**config.mk**
```make
export PLATFORM = asap7
export DESIGN_NAME = stream_mux_arb
export DESIGN_NICKNAME = d
export VERILOG_FILES = /design/src/rtl/stream_mux_arb.sv
export SDC_FILE = /design/constraint.sdc
export NUM_CORES = 1
export LEC_CHECK = 0
export BUFFER_PORTS_ARGS = -buffer_cell BUFx4_ASAP7_75t_R
export CAP_MARGIN = 0
export CORE_MARGIN = 1
export CORE_UTILIZATION = 30
export CORNER = TC
export CTS_CLUSTER_SIZE = 16
export DETAILED_ROUTE_END_ITERATION = 8
export SLEW_MARGIN = 30
export SYNTH_ARGS = -nofsm -noshare
export SYNTH_HDL_FRONTEND = slang
export SYNTH_SLANG_ARGS = --single-unit
```
**constraint.sdc**
```tcl
# times in ps, capacitances in fF
create_clock -name clk -period 350 [get_ports clk]
set_input_delay 70 -clock clk [delete_from_list [all_inputs] [get_ports clk]]
set_output_delay 70 -clock clk [all_outputs]
set_load 2 [all_outputs]
```
**src/rtl/stream_mux_arb.sv**
```systemverilog
// rtl/stream_mux_arb.sv - N-channel valid/ready stream mux with internal arbiter and registered output
//
// Purpose: selects one of N requesters per beat (round-robin or fixed priority),
// holds the selection for the whole packet (until in_last), and registers the
// chosen beat toward a single shared consumer.
//
// Ports:
//   clk        rising-edge clock
//   rst_n      asynchronous active-low reset
//   in_valid   [N]        per-channel beat valid
//   in_ready   [N]        per-channel beat accepted (combinational, one-hot or zero)
//   in_data    [N*WIDTH]  channel i at [i*WIDTH +: WIDTH]
//   in_last    [N]        per-channel end-of-packet flag
//   out_valid             registered output beat valid
//   out_ready             consumer accepts the output beat
//   out_data   [WIDTH]    registered data
//   out_last              registered last flag
//   out_sel    [SELW]     channel that sourced the current output beat

module stream_mux_arb #(
  parameter int WIDTH = 32,
  parameter int N     = 4,
  parameter int MODE  = 0,
  localparam int SELW = (N > 1) ? $clog2(N) : 1
) (
  input  logic                 clk,
  input  logic                 rst_n,
  input  logic [N-1:0]         in_valid,
  output logic [N-1:0]         in_ready,
  input  logic [N*WIDTH-1:0]   in_data,
  input  logic [N-1:0]         in_last,
  output logic                 out_valid,
  input  logic                 out_ready,
  output logic [WIDTH-1:0]     out_data,
  output logic                 out_last,
  output logic [SELW-1:0]      out_sel
);

  typedef enum logic {
    IDLE = 1'b0,
    LOCK = 1'b1
  } state_t;

  state_t            state_q, state_d;
  logic [SELW-1:0]   lock_ch_q, lock_ch_d;
  logic [SELW-1:0]   ptr_q, ptr_d;
  logic              out_valid_q, out_valid_d;
  logic [WIDTH-1:0]  out_data_q, out_data_d;
  logic              out_last_q, out_last_d;
  logic [SELW-1:0]   out_sel_q, out_sel_d;

  logic [SELW-1:0]   g;
  logic              grant_exists;
  logic              load_en;
  logic              accept;
  logic [SELW-1:0]   idx_sel;
  int                idx;

  // The output register can take a new beat when empty or draining this cycle.
  assign load_en = !out_valid_q | out_ready;

  // Grant search. Loops run from the lowest-priority candidate down to the
  // highest so the last hit written is the winner, avoiding a found flag.
  always_comb begin
    g            = '0;
    grant_exists = 1'b0;
    idx          = 0;
    idx_sel      = '0;
    if (state_q == LOCK) begin
      g            = lock_ch_q;
      grant_exists = 1'b1;
    end else if (MODE == 1) begin
      for (int i = N - 1; i >= 0; i--) begin
        idx_sel = SELW'(i);
        if (in_valid[idx_sel]) begin
          g            = idx_sel;
          grant_exists = 1'b1;
        end
      end
    end else begin
      for (int k = N - 1; k >= 0; k--) begin
        idx = int'(ptr_q) + k;
        if (idx >= N) idx = idx - N;
        idx_sel = SELW'(idx);
        if (in_valid[idx_sel]) begin
          g            = idx_sel;
          grant_exists = 1'b1;
        end
      end
    end
  end

  // Ready goes to the granted channel only; held low throughout reset.
  always_comb begin
    in_ready = '0;
    if (rst_n && grant_exists && load_en) in_ready[g] = 1'b1;
  end

  assign accept = |(in_valid & in_ready);

  always_comb begin
    state_d     = state_q;
    lock_ch_d   = lock_ch_q;
    ptr_d       = ptr_q;
    out_valid_d = out_valid_q;
    out_data_d  = out_data_q;
    out_last_d  = out_last_q;
    out_sel_d   = out_sel_q;
    if (accept) begin
      out_valid_d = 1'b1;
      out_data_d  = in_data[int'(g)*WIDTH +: WIDTH];
      out_last_d  = in_last[g];
      out_sel_d   = g;
      if (in_last[g]) begin
        state_d = IDLE;
        // Pointer moves only at packet boundaries; explicit wrap handles non-power-of-two N.
        if (MODE == 0) ptr_d = (int'(g) == N - 1) ? '0 : SELW'(int'(g) + 1);
      end else begin
        state_d   = LOCK;
        lock_ch_d = g;
      end
    end else if (out_ready) begin
      out_valid_d = 1'b0;
    end
  end

  always_ff @(posedge clk or negedge rst_n) begin
    if (!rst_n) begin
      state_q     <= IDLE;
      lock_ch_q   <= '0;
      ptr_q       <= '0;
      out_valid_q <= 1'b0;
      out_data_q  <= '0;
      out_last_q  <= 1'b0;
      out_sel_q   <= '0;
    end else begin
      state_q     <= state_d;
      lock_ch_q   <= lock_ch_d;
      ptr_q       <= ptr_d;
      out_valid_q <= out_valid_d;
      out_data_q  <= out_data_d;
      out_last_q  <= out_last_d;
      out_sel_q   <= out_sel_d;
    end
  end

  assign out_valid = out_valid_q;
  assign out_data  = out_data_q;
  assign out_last  = out_last_q;
  assign out_sel   = out_sel_q;

endmodule
```
==> results.toml <==
[power]
switching_share_pct = 36.2
power_density_mw_per_mm2 = 21600
power.total_mw = 1.80
p_comb_share_pct = 80.7
peakVddDrop_v = 0.00505
switchingPower_mw = 0.651
p_leak_nw = 77.9
sequentialPowerShare_pct = 14.4
clock_power_share_pct = 5.0
power.internal_mw = 1.15

[outcome]
violations = "negative setup slack"
status = "finished, violations left"

[critical_path]
path_cells = "BUFx3 > AND2x2 > AO32x1 > AO32x1 > OAI21x1 > BUFx6f > AND3x1 > BUFx4f"
arrival_ps = 324
cp-start-kind = "flop"
path_delay_family = "compound AO/OA/AOI/OAI gates"
regToRegStartpoint = "ptr_q[0]"
worstPathRequired_ps = 280
cpMaxStageDelayCell = "DFFASRHQNx1"
reg2reg_depth = 13
reg2reg_to = "out_data[21]"
crit_type = "reg2out"
critPathMaxStageDelay_ps = 68
path_max_fanout = 4
r2r_slack_ps = -29
path_buf_inv = 3
end_kind = "output pin"
critPathMostFrequentCell = "AO32x1"

[synth]
syn_area_um2 = 52.7
synthXorXnorAreaFrac_pct = 0.304
synth_compound_gate_area_share_pct = 25.1
ys_seq_area_share_pct = 29.5
syn_inst = 442
ys_seq_elements = 41
synth_cell_types = 29
avgSynthCellArea_um2 = 0.119
post-synth-top-area-cell = "DFFASRHQNx1"
yosys.area_share.simple_pct = 34.3
yosys.area.top_type_share_pct = 29.5
synth_comb_area_leader = "simple AND/OR/NAND/NOR gates"
synth_fa_ha_area_share_pct = 0
ys.warnings.count = 1
synth.area.top_cells = "DFFASRHQNx1, AND2x2, OA21x2, AO21x1, AO21x2"

[drt]
dr.pass1.iters = 4
drtIter0Drc = 99
wl_per_cell_um = 2.09
wl_um = 1650
vias_per_cell = 6.27
drc = 0
vias = 4969
ant_nets = 0

[floorplanning]
die_area_um2 = 233
num_io_pins = 179
start_util_pct = 30.9
fp.coreArea_um2 = 171
dieHeight_um = 15.3
rows = 48
die_x_um = 15.3

[worst_hold_path]
holdPathStages = 2
min_from = "out_ready"
worstHoldEndpoint = "out_valid"
hp-class = "in2reg"

[global_route]
grt_max_degree = 42
globalRoute.totalOverflow = 0
grt_pass1_wl_um = 2500
first_global_vias = 5033
grt.total_usage_pct = 8.52

[finish]
final_common_cell = "BUFx4"
final_cells = 793
fin_nets = 835
final_area_um2 = 83.1
seqCellArea_um2 = 15.5
diodes = 0
drive_gt1_share_pct = 63.1
syn_to_final_growth_pct = 57.7
multiInputGateArea_um2 = 32.7
final_cell_mix = "BUFx4, AND2x2, INVx1"
n_fill_cell = 932

[timing]
max_freq_ghz = 2.54
holdWs_ps = 25.1
setup_viol = 43
worst_pin_slew_ps = 130
finalHoldViolations = 0
setup_ws_ps = -44.2
slew_headroom_pct = 59.3
period_minus_slack_ps = 394
min_period_over_period_pct = 113
finalSetupTns_ps = -829
grt_setup_unrepaired = "true"
finClkSkew_ps = 3.02
drv_slew = 0

[clock_tree]
cts-root-buf = "BUFx4"
cts_hold_buffers = 0
cts_tree = "done"
cts_buffers = 5
clock_latency_ps = 57
clock-sinks = 41
clk_path_buf_depth = 2
h-tree-depth = 2
clk_pin_slew_ps = 25

[placement]
dp_cells = 758
placed_cell_area_um2 = 76.1
hpwl_um = 1220
routabilityCongestion = 0.547
port_buffers = 178

[flow_run]
maxCapViolations = 0
## Yosys cell counts (all sizes together)
| master | count |
|---|---|
| AND2 | 101 |
| AO21 | 71 |
| INV | 43 |
| DFFASRHQN | 41 |
| OA21 | 40 |
| AND3 | 36 |
| BUF | 36 |
| OR3 | 34 |
| NAND2 | 10 |
| NOR2 | 5 |
| OAI21 | 5 |
| AOI21 | 4 |
| OR2 | 4 |
| AO32 | 3 |
| AO211 | 2 |
| OA211 | 2 |
| AO22 | 1 |
| OA31 | 1 |
| OR4 | 1 |
| TIEHI | 1 |
| XNOR2 | 1 |
## through the flow
step                util, %  worst slack (ps)
CTS                    47.8             -47.3
finish                 48.7             -44.2
floorplan                 -             -5.43
detailed placement     44.6             -27.5
global route           48.7             -56.0
global placement       44.6             -25.2
## timing repair
item	4_1_cts	5_1_grt
gates cloned	9	3
setup endpoints to repair	36	43
pin swaps	19	28
gates resized for setup	73	15
endpoints found under the hold margin	0	0
setup buffers	8	8
## state kept, by name, indices dropped and copies added, names as in the netlist
register,flops
out_data,32
lock_ch_q,2
out_sel,2
ptr_q,2
out_last,1
out_valid,1
state_q,1
## per-layer routing
layer | GRT usage [%] | vias up | wire length, um
M1 | - | 1925 | -
M2 | 17.8 | 2612 | 595
M3 | 17.4 | 310 | 790
M4 | 2.90 | 122 | 148
M5 | 3.43 | 0 | 121
M6 | 0 | 0 | 0
M7 | 0 | - | 0
## worst register-to-register path, stage delays in order, from the launching register on
cell         delay, ps
DFFASRHQNx1         68
BUFx3               29
BUFx6f              19
NOR2x2               9
AOI21x1              9
OA211x2             43
BUFx3               27
BUFx6f              17
OAI21x1             14
AO21x2              41
BUFx3               29
BUFx6f              18
AND3x1              26
AO21x2              17
## power by group through the flow
stage | logic [mW] | registers, mW | clock network, mW
2_1_floorplan | 0.990 | 0.260 | 0
3_3_place_gp | 1.22 | 0.262 | 0
3_5_place_dp | 1.23 | 0.263 | 0
4_1_cts | 1.42 | 0.258 | 0.0910
5_1_grt | 1.51 | 0.261 | 0.0953
6_report | 1.45 | 0.258 | 0.0897
## worst max-delay path by stage
| stage | endpoint | start | cells after the start |
|---|---|---|---|
| 4_1_cts | in_ready[2] | ptr_q[0] | 8 |
| 2_1_floorplan | out_data[0] | ptr_q[0] | 11 |
| 3_5_place_dp | out_data[23] | in_valid[3] | 10 |
| 3_3_place_gp | out_data[14] | in_valid[3] | 10 |
| 6_report | in_ready[2] | ptr_q[0] | 8 |
| 5_1_grt | in_ready[2] | ptr_q[0] | 8 |
## logic make-up after synthesis
kind of cell	after synthesis
DFF	41
AOI/OAI and AO/OA	129
xor gates and xnor gates	1
other	1
and+or+nand+nor	191
buffers and inverters	79
## final cells by class
cell class                 count  share of cell area (%)
multi-input combinational    321                    39.4
timing repair buffer         240                    32.5
sequential                    41                    18.7
tap                           96                    3.37
inverter                      43                    2.39
tie                           41                    2.16
clock buffer                   6                   0.860
timing repair inverter         3                   0.456
clock inverter                 2                   0.175
(Power assumes the default switching activity.)
